**src/rtl/sva_stim_gen_if.sv**
```systemverilog
// Checker-side signal bundle: generated clock/reset/stimulus out,
// checker results back.
interface sva_stim_gen_if;
    logic gclk;
    logic grst;
    logic a;
    logic b;
    logic succ;
    logic fail;
    logic lazy_succ;

    modport master (
        output gclk, grst, a, b,
        input  succ, fail, lazy_succ
    );

    modport slave (
        input  gclk, grst, a, b,
        output succ, fail, lazy_succ
    );
endinterface

```
**src/rtl/sva_stim_gen.sv**
```systemverilog
// Stimulus generator and result scoreboard for sequence checkers.
// Derives gclk/grst/a/b from sys_clk and counts checker results.
module sva_stim_gen #(
    parameter int DIV          = 4,
    parameter int PAT_DEPTH    = 16,
    parameter int RST_CYCLES   = 2,
    parameter int DRAIN_CYCLES = 2,
    parameter int CNT_W        = 16
) (
    input  logic                         sys_clk,
    input  logic                         sys_rst_n,
    input  logic                         pat_wr_en,
    input  logic [$clog2(PAT_DEPTH)-1:0] pat_wr_addr,
    input  logic [1:0]                   pat_wr_data,
    input  logic [$clog2(PAT_DEPTH):0]   pat_len,
    input  logic                         start,
    sva_stim_gen_if.master               chk,
    output logic                         busy,
    output logic                         done,
    output logic [CNT_W-1:0]             succ_cnt,
    output logic [CNT_W-1:0]             fail_cnt,
    output logic [CNT_W-1:0]             lazy_cnt
);
    localparam int AW   = $clog2(PAT_DEPTH);
    localparam int LW   = AW + 1;
    localparam int PW   = $clog2(2 * DIV);
    localparam int PMAX = (RST_CYCLES > DRAIN_CYCLES) ?
                          RST_CYCLES : DRAIN_CYCLES;
    localparam int CW   = $clog2(PMAX + 1);

    localparam logic [PW-1:0] PH_LAST  = PW'(2 * DIV - 1);
    localparam logic [PW-1:0] PH_RISE  = PW'(DIV);
    localparam logic [CW-1:0] RST_LAST = CW'(RST_CYCLES - 1);
    localparam logic [CW-1:0] DRN_LAST = CW'(DRAIN_CYCLES - 1);
    localparam logic [LW-1:0] DEPTH    = LW'(PAT_DEPTH);

    typedef enum logic [1:0] {
        S_IDLE, S_RESET, S_RUN, S_DRAIN
    } state_t;

    state_t        state;
    state_t        state_nxt;
    logic [PW-1:0] ph;
    logic [PW-1:0] ph_nxt;
    logic [CW-1:0] pcnt;
    logic [LW-1:0] len;
    logic [LW-1:0] idx;
    logic [1:0]    mem [PAT_DEPTH];
    logic [1:0]    ab;
    logic          gclk_r;
    logic          grst_r;
    logic          pend;
    logic          skip;
    logic          bnd;
    logic          accept;
    logic          rise;

    assign bnd    = (ph == PH_LAST);
    assign rise   = (ph == PH_RISE);
    assign ph_nxt = bnd ? '0 : ph + PW'(1);

    assign chk.gclk = gclk_r;
    assign chk.grst = grst_r;
    assign chk.a    = ab[0];
    assign chk.b    = ab[1];

    always_comb begin
        state_nxt = state;
        accept    = 1'b0;
        if (bnd) begin
            unique case (state)
                S_IDLE: begin
                    if (start || pend) begin
                        state_nxt = S_RESET;
                        accept    = 1'b1;
                    end
                end
                S_RESET: begin
                    if (pcnt == RST_LAST)
                        state_nxt = (len == '0) ? S_DRAIN : S_RUN;
                end
                S_RUN: begin
                    if (idx == len)
                        state_nxt = S_DRAIN;
                end
                S_DRAIN: begin
                    if (pcnt == DRN_LAST)
                        state_nxt = S_IDLE;
                end
                default: state_nxt = S_IDLE;
            endcase
        end
    end

    always_ff @(posedge sys_clk or negedge sys_rst_n) begin
        if (!sys_rst_n)
            state <= S_IDLE;
        else
            state <= state_nxt;
    end

    // Pattern RAM keeps its contents across sys_rst_n.
    always_ff @(posedge sys_clk) begin
        if (pat_wr_en && state == S_IDLE)
            mem[pat_wr_addr] <= pat_wr_data;
    end

    always_ff @(posedge sys_clk or negedge sys_rst_n) begin
        if (!sys_rst_n) begin
            ph     <= '0;
            pcnt   <= '0;
            len    <= '0;
            idx    <= '0;
            ab     <= '0;
            gclk_r <= 1'b0;
            grst_r <= 1'b1;
            pend   <= 1'b0;
            skip   <= 1'b0;
            busy   <= 1'b0;
            done   <= 1'b0;
        end else begin
            ph     <= ph_nxt;
            gclk_r <= (ph_nxt >= PH_RISE);
            grst_r <= (state_nxt == S_IDLE) ||
                      (state_nxt == S_RESET);
            busy   <= (state_nxt != S_IDLE);
            done   <= (state == S_DRAIN) &&
                      (state_nxt == S_IDLE);
            if (accept)
                pend <= 1'b0;
            else if (state == S_IDLE && start)
                pend <= 1'b1;
            if (accept)
                len <= (pat_len > DEPTH) ? DEPTH : pat_len;
            if (state == S_RESET && state_nxt == S_RUN)
                skip <= 1'b1;
            else if (rise && state == S_RUN)
                skip <= 1'b0;
            if (bnd) begin
                pcnt <= (state_nxt != state) ? '0 : pcnt + CW'(1);
                if (state_nxt == S_RUN) begin
                    ab  <= mem[idx[AW-1:0]];
                    idx <= idx + LW'(1);
                end else begin
                    ab  <= '0;
                    idx <= '0;
                end
            end
        end
    end

    // First RUN rising edge carries no checker evaluation yet.
    always_ff @(posedge sys_clk or negedge sys_rst_n) begin
        if (!sys_rst_n) begin
            succ_cnt <= '0;
            fail_cnt <= '0;
            lazy_cnt <= '0;
        end else if (accept) begin
            succ_cnt <= '0;
            fail_cnt <= '0;
            lazy_cnt <= '0;
        end else if (rise && !skip &&
                     (state == S_RUN || state == S_DRAIN)) begin
            if (chk.succ && ~&succ_cnt)
                succ_cnt <= succ_cnt + CNT_W'(1);
            if (chk.fail && ~&fail_cnt)
                fail_cnt <= fail_cnt + CNT_W'(1);
            if (chk.lazy_succ && ~&lazy_cnt)
                lazy_cnt <= lazy_cnt + CNT_W'(1);
        end
    end
endmodule

```
**src/flat_wrapper.sv**
```systemverilog
// flat-port wrapper written by rule: the top's interface ports become plain ports
module sva_stim_gen_flat 
#(
    parameter int DIV          = 4,
    parameter int PAT_DEPTH    = 16,
    parameter int RST_CYCLES   = 2,
    parameter int DRAIN_CYCLES = 2,
    parameter int CNT_W        = 16
)
  (sys_clk, sys_rst_n, pat_wr_en, pat_wr_addr, pat_wr_data, pat_len, start, busy, done, succ_cnt, fail_cnt, lazy_cnt, chk_gclk, chk_grst, chk_a, chk_b, chk_succ, chk_fail, chk_lazy_succ);
  sva_stim_gen_if chk_i ();
  input  logic sys_clk;
  input  logic sys_rst_n;
  input  logic pat_wr_en;
  input  logic [$clog2(PAT_DEPTH)-1:0] pat_wr_addr;
  input  logic [1:0] pat_wr_data;
  input  logic [$clog2(PAT_DEPTH):0] pat_len;
  input  logic start;
  output logic busy;
  output logic done;
  output logic [CNT_W-1:0] succ_cnt;
  output logic [CNT_W-1:0] fail_cnt;
  output logic [CNT_W-1:0] lazy_cnt;
  output wire logic [$bits(chk_i.gclk)-1:0] chk_gclk;
  output wire logic [$bits(chk_i.grst)-1:0] chk_grst;
  output wire logic [$bits(chk_i.a)-1:0] chk_a;
  output wire logic [$bits(chk_i.b)-1:0] chk_b;
  input wire logic [$bits(chk_i.succ)-1:0] chk_succ;
  input wire logic [$bits(chk_i.fail)-1:0] chk_fail;
  input wire logic [$bits(chk_i.lazy_succ)-1:0] chk_lazy_succ;
  assign chk_gclk = chk_i.gclk;
  assign chk_grst = chk_i.grst;
  assign chk_a = chk_i.a;
  assign chk_b = chk_i.b;
  assign chk_i.succ = chk_succ;
  assign chk_i.fail = chk_fail;
  assign chk_i.lazy_succ = chk_lazy_succ;
  sva_stim_gen #(.DIV(DIV), .PAT_DEPTH(PAT_DEPTH), .RST_CYCLES(RST_CYCLES), .DRAIN_CYCLES(DRAIN_CYCLES), .CNT_W(CNT_W)) u_core (.sys_clk(sys_clk), .sys_rst_n(sys_rst_n), .pat_wr_en(pat_wr_en), .pat_wr_addr(pat_wr_addr), .pat_wr_data(pat_wr_data), .pat_len(pat_len), .start(start), .chk(chk_i), .busy(busy), .done(done), .succ_cnt(succ_cnt), .fail_cnt(fail_cnt), .lazy_cnt(lazy_cnt));
endmodule
```
**config.mk**
```make
export PLATFORM = asap7
export DESIGN_NAME = sva_stim_gen_flat
export DESIGN_NICKNAME = d
export VERILOG_FILES = /design/src/rtl/sva_stim_gen_if.sv /design/src/rtl/sva_stim_gen.sv /design/src/flat_wrapper.sv
export SDC_FILE = /design/constraint.sdc
export NUM_CORES = 1
export LEC_CHECK = 0
export ABC_CLOCK_PERIOD_IN_PS = 880
export BUFFER_PORTS_ARGS = -buffer_cell BUFx2_ASAP7_75t_R
export CAP_MARGIN = 25
export CORE_ASPECT_RATIO = 1.75
export CORE_MARGIN = 1
export CORE_UTILIZATION = 60
export CORNER = TC
export CTS_CLUSTER_SIZE = 16
export DETAILED_ROUTE_END_ITERATION = 6
export PLACE_DENSITY = 0.83
export SETUP_SLACK_MARGIN = 5.0
export SLEW_MARGIN = 20
export SYNTH_ARGS = -nofsm -noshare
export SYNTH_HDL_FRONTEND = slang
export SYNTH_SLANG_ARGS = --single-unit
export TNS_END_PERCENT = 5
```
**constraint.sdc**
```tcl
# times in ps, capacitances in fF
create_clock -name sys_clk -period 880 [get_ports sys_clk]
set_clock_uncertainty 5 [all_clocks]
set_input_delay 44 -clock sys_clk [delete_from_list [all_inputs] [get_ports sys_clk]]
set_output_delay 44 -clock sys_clk [all_outputs]
set_load 1 [all_outputs]
```
**Word-level counts from Yosys, hierarchy flattened**

Memory sizes are Yosys's and may differ from the RTL's.
Cells that the tools add are included.
W data, S select, Z words.

- Register bits: 73
- Bits in writable memories: 32
- Input port bits: 18
- Output and inout bits: 54
- Logic and storage cells: 97
- Memories: 1

Memory list:

| name | depth | bits a word | rd ports | clocked after Yosys merged registers in | write ports | line | source |
|---|---|---|---|---|---|---|---|
| u_core.mem | 16 | 2 | 1 | 0 | 1 | sva_stim_gen.sv:48 | `logic [1:0] mem [PAT_DEPTH];` |

- $add $sub $neg: 6
- Magnitude comparators: 2
- Eq/ne operators: 10
- Multiplexer cells: 30
- Reductions and logical operators: 33

Operators by type and width:

| kind | count |
|---|---|
| $mux W16 | 9 |
| $add A16 B1 Y16 const B | 3 |
| $reduce_and A16 Y1 | 3 |
| $mux W2 | 7 |
| $reduce_bool A2 Y1 | 7 |
| $logic_and A1 B1 Y1 | 10 |
| $mux W1 | 10 |
| $mux W5 | 2 |
| $pmux W2 S4 | 1 |
| $eq A2 B1 Y1 const B | 3 |
| $eq A2 B2 Y1 const B | 3 |
| $eq A3 B3 Y1 const B | 2 |
| $reduce_and A2 Y1 | 3 |
| $add A5 B1 Y5 const B | 1 |
| $eq A5 B5 Y1 | 1 |
| $gt A5 B5 Y1 const B | 1 |
| $logic_not A5 Y1 | 1 |
| $logic_not A1 Y1 | 4 |
| $logic_not A2 Y1 | 2 |
| $add A3 B1 Y3 const B | 1 |
| $ge A3 B3 Y1 const B | 1 |
| $logic_or A1 B1 Y1 | 3 |
| $mux W3 | 1 |
| $add A2 B1 Y2 const B | 1 |
| $ne A2 B2 Y1 | 1 |

**Logic depth before layout (Yosys ltp)**

Gate-level depths: netlist of the first run.

- Depth in word-level cells: 8
- Depth in mapped cells: 8
- Depth with buffers taken out: 6

**Worst setup path before layout of the first run**

Ideal clock, no wire load.

- Kind: register to register
- From: reg u_core.lazy_cnt[3]
- To: reg u_core.lazy_cnt[13]
- Arrival time: 310.3 ps
- Data required time: 856.5 ps
- Path slack: 546.2 ps
- Stages on the path, launching flop included: 8
- Buffers on the path: 1
- Period minus slack after synthesis: 333.8 ps
- Cell sequence: DFFASRHQNx1 > OR5x1 > OR4x1 > BUFx6f > OAI21x1 > OR4x2 > XNOR2x1 > AND2x4

- Cells in the longest elaborated chain, start to end: 5

RTL lines:

| item | line | source |
|---|---|---|
| start: declaration | sva_stim_gen.sv:22 | `output logic [CNT_W-1:0] lazy_cnt` |
| start signal: assignment | sva_stim_gen.sv:169 | `lazy_cnt <= lazy_cnt + CNT_W'(1);` |
| parallel branches: the longest is 5 deep, another holds $add A16 B1 Y16 | - |  |

Parallel ways; which one is timed is not known. The select of a mux whose other input is x is not followed.
A chain may end at the register's enable or synchronous reset.

**Worst setup path in the final report of the first run**

Ends and elaborated chain as after synthesis.

==> impl_metrics.env, run 1 <==
export IMPL_outcome="finished, final reports clean"
export IMPL_synthCells=606
export IMPL_cts_root_buf="BUFx4_ASAP7_75t_R"
export IMPL_insertion_delay_ps=68
export IMPL_post_dp_cell_area_um2=90.6
export IMPL_leakage_nw=73.5
export IMPL_share_of_final_layout_standard_cells_stronger_than_drive_strength_1_pct=27.5
export IMPL_drt_wirelength_per_cell_um=1.74
export IMPL_post_synth_cell_area_avg_um2=0.133
export IMPL_max_clock_freq_mhz=2600
export IMPL_n_fill_cell=715
export IMPL_grt_overflow=0
export IMPL_ports=72
export IMPL_fp_row_count=56
export IMPL_synth_cell_area_um2=80.6
export IMPL_place_gp_congestion=0.553
export IMPL_hp_class="primary input to async pin"
export IMPL_cts_num_sinks=104
export IMPL_fp_dieW_um=10.8
export IMPL_tightestPinTransition_ps=117
export IMPL_ys_seq_elements=104
export IMPL_critical_path_max_fanout=10
export IMPL_detailroute_wirelength_m4_um=109
export IMPL_m3WireLength_um=910
export IMPL_detailedRoute_firstPassIterationCount=4
export IMPL_post_synth_top_area_fraction_pct=33.9
export IMPL_clock_tree_from_tritoncts="done"
export IMPL_number_of_cts_inserted_buffers=9
export IMPL_finalSetupViolations=0
export IMPL_fin_util_pct=71.2
export IMPL_post_synth_main_area_contributors="DFFASRHQNx1_ASAP7_75t_R, DFFHQNx1_ASAP7_75t_R, NAND2x1_ASAP7_75t_R"
export IMPL_syn_to_final_growth_pct=16.2
export IMPL_layout_cell_area_non_filler_um2=93.6
export IMPL_grt_max_degree=73
export IMPL_drt_wl_total_um=1500
export IMPL_chipHeight_um=17.3
export IMPL_vias_per_cell=6.57
export IMPL_area_taken_by_flip_flops_and_latches_um2=36.6
export IMPL_global_route_usage_total_pct=10.1
export IMPL_report_final_slew_viol_count=0
export IMPL_detailedPlacementHpwl_um=1160
export IMPL_ys_warnings_count=1
export IMPL_first_global_vias=5463
export IMPL_fp_coreArea_um2=131
export IMPL_setup_total_negative_slack_ps=0
export IMPL_r2r_depth=6
export IMPL_area_taken_by_multi_input_logic_gates_um2=37.7
export IMPL_grt_pass1_wl_um=2460
export IMPL_yosys_cell_types_count=34
export IMPL_setup_worst_path_start_class="flop"
export IMPL_clock_path_buffers=2
export IMPL_wl_m2_um=446
export IMPL_detailroute_via_count=5682
export IMPL_hold_viol_final=0
export IMPL_nNetsFinal=766
export IMPL_design_die_area_um2=187
export IMPL_worst_slew_margin_rel_pct=63.5
export IMPL_peakVddDrop_uv=1450
export IMPL_min_period_over_period_pct=43.7
export IMPL_drc=0
export IMPL_cts_h_tree_depth=3
export IMPL_critical_path_class="flop to flop"
export IMPL_n_antenna_cell=0
export IMPL_timing_critical_path_to_type="flop"
export IMPL_initial_core_util_pct=61.3
export IMPL_io_buffers=71
export IMPL_post_cts_setup_buffer_count=0
export IMPL_yosysTopAreaCell="DFFASRHQNx1_ASAP7_75t_R"
export IMPL_cp_data_arrival_time_ps=428
export IMPL_timing_critical_path_required_ps=923
export IMPL_first_iter_violations=94
export IMPL_min_period_ps=385
export IMPL_max_cap_viols=0
export IMPL_drt_antenna_violating_nets=0
export IMPL_areal_power_density_over_the_cells_mw_per_mm2=2850
export IMPL_seq_area_frac_synth_pct=45.4
export IMPL_hold_slack_ps=13.0
export IMPL_unrepaired_setup_endpoints_after_global_routing="false"
export IMPL_clk_pin_slew_worst_paths_ps=32
[routing by layer]
layer,part of all wire [%],global-route usage (%)
M5,2.3,2.49
M4,7.3,2.33
M3,61,25.0
M7,0,0
M6,0,0
M2,30,18.3
[cell type report]
type | count | area share (%)
clock buffer | 13 | 1.73
clock inverter | 3 | 0.296
inverter | 100 | 4.67
multi-input combinational | 378 | 40.3
sequential | 104 | 39.1
tap | 112 | 3.49
tie | 72 | 3.36
timing repair buffer | 83 | 7.04
[where the power goes]
group	switching (mW)	internal, mW
combinational	0.0258	0.0297
clock	0.0462	0.0360
sequential	0.0109	0.118
[cell usage in the layout (no fill, tap or decap), types with 3 or more instances in the layout]
cell type                instances
AND2x2_ASAP7_75t_R              21
AND2x4_ASAP7_75t_R               3
AND3x1_ASAP7_75t_R              41
AND4x1_ASAP7_75t_R               6
AND5x1_ASAP7_75t_R               4
AO21x1_ASAP7_75t_R              48
AO32x1_ASAP7_75t_R               4
BUFx2_ASAP7_75t_R               80
BUFx3_ASAP7_75t_R                3
BUFx4_ASAP7_75t_R                9
DFFASRHQNx1_ASAP7_75t_R         72
DFFHQNx1_ASAP7_75t_R            32
INVx1_ASAP7_75t_R              100
NAND2x1_ASAP7_75t_R             51
NOR2x1_ASAP7_75t_R              32
NOR3x1_ASAP7_75t_R               4
OA211x2_ASAP7_75t_R             21
OA21x2_ASAP7_75t_R              30
OAI21x1_ASAP7_75t_R             19
OR2x2_ASAP7_75t_R               11
OR3x1_ASAP7_75t_R               40
OR4x1_ASAP7_75t_R                7
OR5x1_ASAP7_75t_R                7
TIEHIx1_ASAP7_75t_R             72
XNOR2x2_ASAP7_75t_R             13
[critical path, stage by stage, from the launching register on]
cell,delay (ps)
DFFASRHQNx1_ASAP7_75t_R,76
OR5x1_ASAP7_75t_R,70
OR4x1_ASAP7_75t_R,72
OAI21x1_ASAP7_75t_R,59
OR4x2_ASAP7_75t_R,38
XNOR2x1_ASAP7_75t_R,23
AND2x4_ASAP7_75t_R,21
[logic make-up after synthesis]
kind of cell	after synthesis	synth area share (%)
buffers and inverters	123	7.70
flip-flops	104	45.4
XOR/XNOR	17	3.42
AO/OA/AOI/OAI	132	17.3
other	1	0.0543
AND/OR/NAND/NOR	229	26.1
[cell usage after synthesis (all sizes together)]
cell type / number
AND2: 24
AND3: 41
AND4: 6
AND5: 4
AO21: 50
AO22: 2
AO221: 1
AO31: 1
AO32: 4
AOI21: 2
BUF: 23
DFFASRHQN: 72
DFFHQN: 32
INV: 100
NAND2: 51
NOR2: 32
NOR3: 4
OA21: 30
OA211: 21
OA31: 2
OAI21: 19
OR2: 11
OR3: 40
OR4: 9
OR5: 7
TIEHI: 1
XNOR2: 15
XOR2: 2
[metrics by stage]
stage / power (mW) / instances / setup WS (ps)
2_1_floorplan: 0.176 / 677 / 546
3_3_place_gp: 0.186 / 840 / 518
3_5_place_dp: 0.187 / 840 / 509
4_1_cts: 0.266 / 859 / 499
5_1_grt: 0.274 / 865 / 485
6_report: 0.267 / 865 / 495
[flip-flops by register name, summed over array words and instances, names as in the netlist, 2 cells and up]
signal           cells
u_core.mem          32
u_core.fail_cnt     16
u_core.lazy_cnt     16
u_core.succ_cnt     16
u_core.idx           5
u_core.len           5
u_core.ab            2
u_core.pcnt          2
u_core.ph            2
u_core.state         2
[path summary, 6_finish.rpt]
kind / from / end / slack, ps
min in group sys_clk: pat_len[4] / u_core.len[0] / 14
max in group asynchronous: sys_rst_n / u_core.succ_cnt[13] / 756
worst max-delay path: u_core.lazy_cnt[3] / u_core.lazy_cnt[13] / 495
worst min-delay path: sys_rst_n / u_core.fail_cnt[4] / 13
worst min register to register: u_core.fail_cnt[5] / u_core.fail_cnt[5] / 54
worst max register to register: u_core.lazy_cnt[3] / u_core.lazy_cnt[13] / 495
[repair_timing]
| action | 4_1_cts | 5_1_grt |
|---|---|---|
| hold buffers | 3 | 4 |
| resized for setup | 0 | 0 |
| hold endpoints to repair | 5 | 17 |
No activity file was read; power rests on OpenSTA's default activity.
==> run 2: changes to the inputs <==
--- a/config.mk
+++ b/config.mk
@@ -5,16 +5,16 @@
 export SDC_FILE = /design/constraint.sdc
 export NUM_CORES = 1
 export LEC_CHECK = 0
-export ABC_CLOCK_PERIOD_IN_PS = 880
+export ABC_CLOCK_PERIOD_IN_PS = 370
 export BUFFER_PORTS_ARGS = -buffer_cell BUFx2_ASAP7_75t_R
 export CAP_MARGIN = 25
 export CORE_ASPECT_RATIO = 1.75
 export CORE_MARGIN = 1
-export CORE_UTILIZATION = 60
+export CORE_UTILIZATION = 59
 export CORNER = TC
 export CTS_CLUSTER_SIZE = 16
 export DETAILED_ROUTE_END_ITERATION = 6
-export PLACE_DENSITY = 0.83
+export PLACE_DENSITY = 0.82
 export SETUP_SLACK_MARGIN = 5.0
 export SLEW_MARGIN = 20
 export SYNTH_ARGS = -nofsm -noshare
==> constraint.sdc (replaced) <==
# times in ps, capacitances in fF
create_clock -name sys_clk -period 370 [get_ports sys_clk]
set_clock_uncertainty 5 [all_clocks]
set_input_delay 18.5 -clock sys_clk [delete_from_list [all_inputs] [get_ports sys_clk]]
set_output_delay 18.5 -clock sys_clk [all_outputs]
set_load 1 [all_outputs]
==> run 2 against run 1 <==
  * Worst setup slack got worse by 470 ps
  * Critical path depth did not move
  * Clock-buffer cell count fell by 1
  * Flip-flop and latch count did not move
  * Cell area rose by 1.1%
  * Clock power rose by 110%
  * Utilization fell by 0.11 points
  * Total power rose by 130%
  * Largest cell class unchanged
  * Highest routed layer unchanged
==> impl_metrics.env, run 2 (synthesized netlist as in run 1, its figures left out) <==
export IMPL_area_taken_by_multi_input_logic_gates_um2=37.7
export IMPL_nNetsFinal=788
export IMPL_critical_path_max_stage_delay_ps=84
export IMPL_grt_overflow=0
export IMPL_report_final_slew_viol_count=0
export IMPL_drt_wl_total_um=1550
export IMPL_clkPwrFrac_pct=28.4
export IMPL_vias_per_cell=6.44
export IMPL_dp_worst_setup_slack_ps=35.8
export IMPL_fp_dieW_um=10.8
export IMPL_m3WireLength_um=942
export IMPL_fin_util_pct=71.1
export IMPL_place_gp_congestion=0.552
export IMPL_initial_core_util_pct=60.6
export IMPL_count_of_buffering_cells_on_the_critical_path_with_inverters_included=0
export IMPL_syn_to_final_growth_pct=17.4
export IMPL_max_clock_freq_mhz=2940
export IMPL_power_share_combinational_pct=22.6
export IMPL_worstPathCellList="NOR2x1, AND5x1, OA211x2, AND4x1, XNOR2x2, AND2x2"
export IMPL_n_fill_cell=701
export IMPL_p_int_uw=419
export IMPL_fp_coreArea_um2=133
export IMPL_power_switching_fraction_pct=32.1
export IMPL_share_of_final_layout_standard_cells_stronger_than_drive_strength_1_pct=29.5
export IMPL_number_of_cts_inserted_buffers=9
export IMPL_hp_class="primary input to flop"
export IMPL_min_period_over_period_pct=92.1
export IMPL_hold_viol_final=0
export IMPL_max_cap_viols=0
export IMPL_sequentialPowerShare_pct=49.1
export IMPL_peakVddDrop_uv=2300
export IMPL_max_ffs_per_register=32
export IMPL_layoutNonFillerInstCount=887
export IMPL_min_period_ps=341
export IMPL_n_antenna_cell=0
export IMPL_first_global_vias=5631
export IMPL_drt_wirelength_per_cell_um=1.75
export IMPL_io_buffers=71
export IMPL_critical_path_class="flop to flop"
export IMPL_timing_critical_path_required_ps=414
export IMPL_setup_total_negative_slack_ps=0
export IMPL_worst_slew_margin_rel_pct=49.8
export IMPL_wl_m2_um=470
export IMPL_finalSetupViolations=0
export IMPL_most_used_cells_in_the_layout_excluding_fill_and_tap_cells="INVx1_ASAP7_75t_R, BUFx2_ASAP7_75t_R, DFFASRHQNx1_ASAP7_75t_R, TIEHIx1_ASAP7_75t_R, NAND2x1_ASAP7_75t_R"
export IMPL_clock_tree_from_tritoncts="done"
export IMPL_postLayoutSetupSlackWorst_ps=29.4
export IMPL_postCtsResizedCells=0
export IMPL_areal_power_density_over_the_cells_mw_per_mm2=6520
export IMPL_unrepaired_setup_endpoints_after_global_routing="false"
export IMPL_cts_h_tree_depth=3
export IMPL_hold_slack_ps=3.88
export IMPL_design_die_area_um2=189
export IMPL_setup_worst_path_start_class="flop"
export IMPL_global_route_usage_total_pct=10.2
export IMPL_detailroute_via_count=5714
export IMPL_leakage_nw=74.8
export IMPL_cts_num_sinks=104
export IMPL_area_taken_by_flip_flops_and_latches_um2=36.6
export IMPL_drt_antenna_violating_nets=0
export IMPL_grt_pass1_wl_um=2560
export IMPL_clock_path_buffers=2
export IMPL_cpMaxStageDelayCell="DFFASRHQNx1_ASAP7_75t_R"
export IMPL_dp_cells=850
export IMPL_tightestPinTransition_ps=161
export IMPL_outcome="finished, final reports clean"
export IMPL_final_common_cell="INVx1_ASAP7_75t_R"
export IMPL_detailedRoute_firstPassIterationCount=4
export IMPL_timing_critical_path_to_type="flop"
export IMPL_detailedPlacementHpwl_um=1210
export IMPL_insertion_delay_ps=68
export IMPL_cp_data_arrival_time_ps=384
export IMPL_critical_path_max_fanout=7
export IMPL_first_iter_violations=145
export IMPL_critPathTopFamily="simple AND/OR/NAND/NOR gates"
export IMPL_grt_max_degree=37
export IMPL_p_switching_uw=198
export IMPL_regMostFlops="u_core.mem"
export IMPL_chipHeight_um=17.5
export IMPL_detailroute_wirelength_m4_um=91
export IMPL_clk_pin_slew_worst_paths_ps=28
export IMPL_cts_root_buf="BUFx4_ASAP7_75t_R"
export IMPL_fp_row_count=56
export IMPL_drc=0
export IMPL_ports=72
run 2: cell types whose count changed in the layout (fill, tap and decap cells not counted), sizes merged:
cell  previous run  this run
BUF             96       117
INV            103       104
run 2: cell type report:
type | instances | share of cell area, %
Tap cell | 112 | 3.45
Timing Repair Buffer | 105 | 8.35
Tie cell | 72 | 3.33
Clock inverter | 4 | 0.354
Multi-Input combinational cell | 378 | 39.9
Inverter | 100 | 4.62
Clock buffer | 12 | 1.34
Sequential cell | 104 | 38.7
run 2: repair_timing:
action,in CTS,in global routing
hold buffers,21,0
hold endpoints to repair,73,0
setup endpoints to repair,0,0
setup buffers,0,0
run 2: per-stage QoR:
stage                     area (µm²)  power, mW
final                           94.7      0.617
after global routing            94.7      0.635
after CTS                       94.7      0.618
after detailed placement        91.5      0.447
after global placement          91.5      0.445
after floorplan                 83.7      0.420
run 2: power by group through the flow:
stage          Combinational [mW]  Clock [mW]  Sequential (mW)
2_1_floorplan               0.114           0            0.306
3_3_place_gp                0.133           0            0.312
3_5_place_dp                0.135           0            0.312
4_1_cts                     0.139       0.176            0.303
5_1_grt                     0.146       0.184            0.305
6_report                    0.139       0.175            0.303
run 2: worst paths after layout:
check / start / endpoint / slack [ps] / cells after the start
hold / removal: pat_len[4] / u_core.len[1] / 4 / 5
max in group asynchronous: sys_rst_n / u_core.succ_cnt[9] / 262 / 6
hold reg to reg: u_core.fail_cnt[5] / u_core.fail_cnt[5] / 54 / 1
setup / recovery: u_core.chk.gclk / u_core.succ_cnt[10] / 29 / 6
min in group asynchronous: sys_rst_n / u_core.chk.grst / 11 / 6
setup reg to reg: u_core.chk.gclk / u_core.succ_cnt[10] / 29 / 6
run 2: per-layer routing:
| metal | up-vias | GRT usage [%] | part of all wire [%] |
|---|---|---|---|
| M7 | - | 0 | 0 |
| M6 | 0 | 0 | 0 |
| M5 | 0 | 2.79 | 2.9 |
| M4 | 53 | 2.27 | 5.9 |
| M3 | 270 | 26.2 | 61 |
| M2 | 3126 | 17.7 | 30 |
| M1 | 2265 | - | - |
run 2: worst min-delay path, cell delays in order:
cell and delay (ps):
BUFx2_ASAP7_75t_R 13, BUFx2_ASAP7_75t_R 16, BUFx2_ASAP7_75t_R 20, OR3x1_ASAP7_75t_R 17, OAI21x1_ASAP7_75t_R 7
==> run 3: changes to the inputs <==
--- a/config.mk
+++ b/config.mk
@@ -10,11 +10,10 @@
 export CAP_MARGIN = 25
 export CORE_ASPECT_RATIO = 1.75
 export CORE_MARGIN = 1
-export CORE_UTILIZATION = 59
+export CORE_UTILIZATION = 35
 export CORNER = TC
 export CTS_CLUSTER_SIZE = 16
 export DETAILED_ROUTE_END_ITERATION = 6
-export PLACE_DENSITY = 0.82
 export SETUP_SLACK_MARGIN = 5.0
 export SLEW_MARGIN = 20
 export SYNTH_ARGS = -nofsm -noshare
==> run 3 against run 2 <==
  * Global-route usage down 3.3 points
  * Via count decreased by 1.1%
  * Register-to-register slack got worse by 12 ps
  * Total power grew 14%
  * Flip-flop and latch count did not move
  * Sequential share of layout area down 1.2 points
  * Largest cell class unchanged
  * Critical path type unchanged
  * Critical endpoint is now u_core.lazy_cnt[13]
==> impl_metrics.env, run 3 (synthesized netlist as in run 1, its figures left out) <==
export IMPL_drt_wl_total_um=1660
export IMPL_setup_worst_path_start_class="flop"
export IMPL_fp_row_count=74
export IMPL_global_route_usage_total_pct=6.99
export IMPL_outcome="finished, final reports clean"
export IMPL_reg2reg_to="u_core.lazy_cnt[13]"
export IMPL_areal_power_density_over_the_cells_mw_per_mm2=7220
export IMPL_hold_viol_final=0
export IMPL_insertion_delay_ps=69
export IMPL_timing_critical_path_to_type="flop"
export IMPL_finalSetupViolations=0
export IMPL_hold_path_startpoint="pat_wr_data[1]"
export IMPL_cts_root_buf="BUFx4_ASAP7_75t_R"
export IMPL_worst_slew_margin_rel_pct=55.6
export IMPL_first_iter_violations=111
export IMPL_nNetsFinal=795
export IMPL_max_ffs_per_register=32
export IMPL_syn_to_final_growth_pct=21.1
export IMPL_setup_total_negative_slack_ps=0
export IMPL_clock_tree_from_tritoncts="done"
export IMPL_cts_h_tree_depth=3
export IMPL_min_period_over_period_pct=95.4
export IMPL_design_die_area_um2=297
export IMPL_fp_coreArea_um2=228
export IMPL_vias_per_cell=6.08
export IMPL_cpMaxStageDelayCell="DFFASRHQNx1_ASAP7_75t_R"
export IMPL_grt_pass1_wl_um=2640
export IMPL_critical_path_class="flop to flop"
export IMPL_worstPathCellList="OR5x1, OR4x1, OAI21x1, OR4x2, XNOR2x1, AND2x4"
export IMPL_hold_end="u_core.mem[14][1]"
export IMPL_critical_path_reg2reg_startpoint="u_core.lazy_cnt[3]"
export IMPL_detailedPlacementHpwl_um=1250
export IMPL_final_common_cell="INVx1_ASAP7_75t_R"
export IMPL_tightestPinTransition_ps=142
export IMPL_critical_path_max_fanout=10
export IMPL_number_of_cts_inserted_buffers=9
export IMPL_drt_wirelength_per_cell_um=1.78
export IMPL_n_antenna_cell=0
export IMPL_regMostFlops="u_core.mem"
export IMPL_clock_path_buffers=2
export IMPL_ports=72
export IMPL_hp_class="primary input to flop"
export IMPL_max_cap_viols=0
export IMPL_clk_pin_slew_worst_paths_ps=32
export IMPL_drt_antenna_violating_nets=0
export IMPL_initial_core_util_pct=35.4
export IMPL_first_global_vias=5479
export IMPL_fp_dieW_um=13.5
export IMPL_place_gp_congestion=0.549
export IMPL_worstHoldPathCells=3
export IMPL_critical_path_max_stage_delay_ps=76
export IMPL_report_final_slew_viol_count=0
export IMPL_min_period_ps=353
export IMPL_leakage_nw=77.7
export IMPL_grt_max_degree=41
export IMPL_chipHeight_um=22.1
export IMPL_detailroute_via_count=5650
export IMPL_grt_overflow=0
export IMPL_most_used_cells_in_the_layout_excluding_fill_and_tap_cells="INVx1_ASAP7_75t_R, BUFx2_ASAP7_75t_R, DFFASRHQNx1_ASAP7_75t_R, TIEHIx1_ASAP7_75t_R, NAND2x1_ASAP7_75t_R"
export IMPL_r2r_depth=6
export IMPL_max_clock_freq_mhz=2830
export IMPL_drc=0
export IMPL_detailedRoute_firstPassIterationCount=4
export IMPL_setup_reg_to_reg_worst_slack_ps=17
export IMPL_cp_data_arrival_time_ps=400
export IMPL_peakVddDrop_uv=2190
export IMPL_io_buffers=71
export IMPL_post_dp_cell_area_um2=92.6
export IMPL_cts_num_sinks=104
export IMPL_unrepaired_setup_endpoints_after_global_routing="false"
export IMPL_layout_cell_area_non_filler_um2=97.6
export IMPL_share_of_final_layout_standard_cells_stronger_than_drive_strength_1_pct=30.2
export IMPL_timing_critical_path_required_ps=417
==> run 3: changes by cell type in the layout (fill, tap and decap cells not counted), sizes merged <==
cell,before,now
BUF,117,126
INV,104,101
CKINVDC,0,1
==> run 3: cell type report <==
type	instances	area (µm²)
clock buffers	14	2.55
clock inverters	2	0.394
fillers	1228	130
inverters	100	4.37
multi-input cells	378	37.7
flip-flops and latches	104	36.6
well taps	148	4.32
tie cells	72	3.15
repair buffers	112	8.47
==> run 3: timing repair <==
item / in CTS / in global routing
endpoints found under the setup margin: 0 / 2
gates resized for setup: 0 / 0
hold buffers: 28 / 0
setup buffers: 0 / 0
hold endpoints to repair: 71 / 0
==> run 3: how the worst max path moves through the flow <==
| stage | slack, ps | start | endpoint |
|---|---|---|---|
| global route | 7 | u_core.lazy_cnt[3] | u_core.lazy_cnt[13] |
| detailed placement | 20 | u_core.lazy_cnt[3] | u_core.lazy_cnt[13] |
| global placement | 21 | u_core.lazy_cnt[3] | u_core.lazy_cnt[13] |
| floorplan | 36 | u_core.lazy_cnt[3] | u_core.lazy_cnt[13] |
| finish | 17 | u_core.lazy_cnt[3] | u_core.lazy_cnt[13] |
| CTS | 12 | u_core.lazy_cnt[3] | u_core.lazy_cnt[13] |
==> run 3: through the flow <==
step	hold WS, ps	setup slack [ps]	std cells	util, %	total power, mW
after floorplan	-13.2	36.2	677	-	0.420
after global placement	46.4	21.1	886	40.7	0.449
after detailed placement	45.5	19.7	886	40.7	0.450
after CTS	3.98	12.0	930	42.9	0.711
after global routing	1.32	6.67	930	42.9	0.728
final	5.71	17.1	930	42.9	0.704
==> run 3: per-layer routing <==
| metal | routed length [µm] | GRT usage (%) | up-vias |
|---|---|---|---|
| M7 | 0 | 0 | - |
| M5 | 34 | 1.80 | 0 |
| M6 | 0 | 0 | 0 |
| M1 | - | - | 2281 |
| M4 | 108 | 2.25 | 39 |
| M3 | 911 | 16.0 | 180 |
| M2 | 604 | 13.8 | 3150 |
==> run 3: worst max-delay path, delay by kind of cell, from the launching register on <==
kind            cells  cell delay [ps]
xor+xnor            1               23
compound gates      1               52
flops               1               76
simple gates        4              180
==> run 3: power by group <==
part           internal (mW)  total, mW  switching, mW  leakage, nW
clock network          0.144      0.261          0.117         3.89
registers              0.280      0.301         0.0207         17.9
logic                 0.0746      0.143         0.0679         55.8
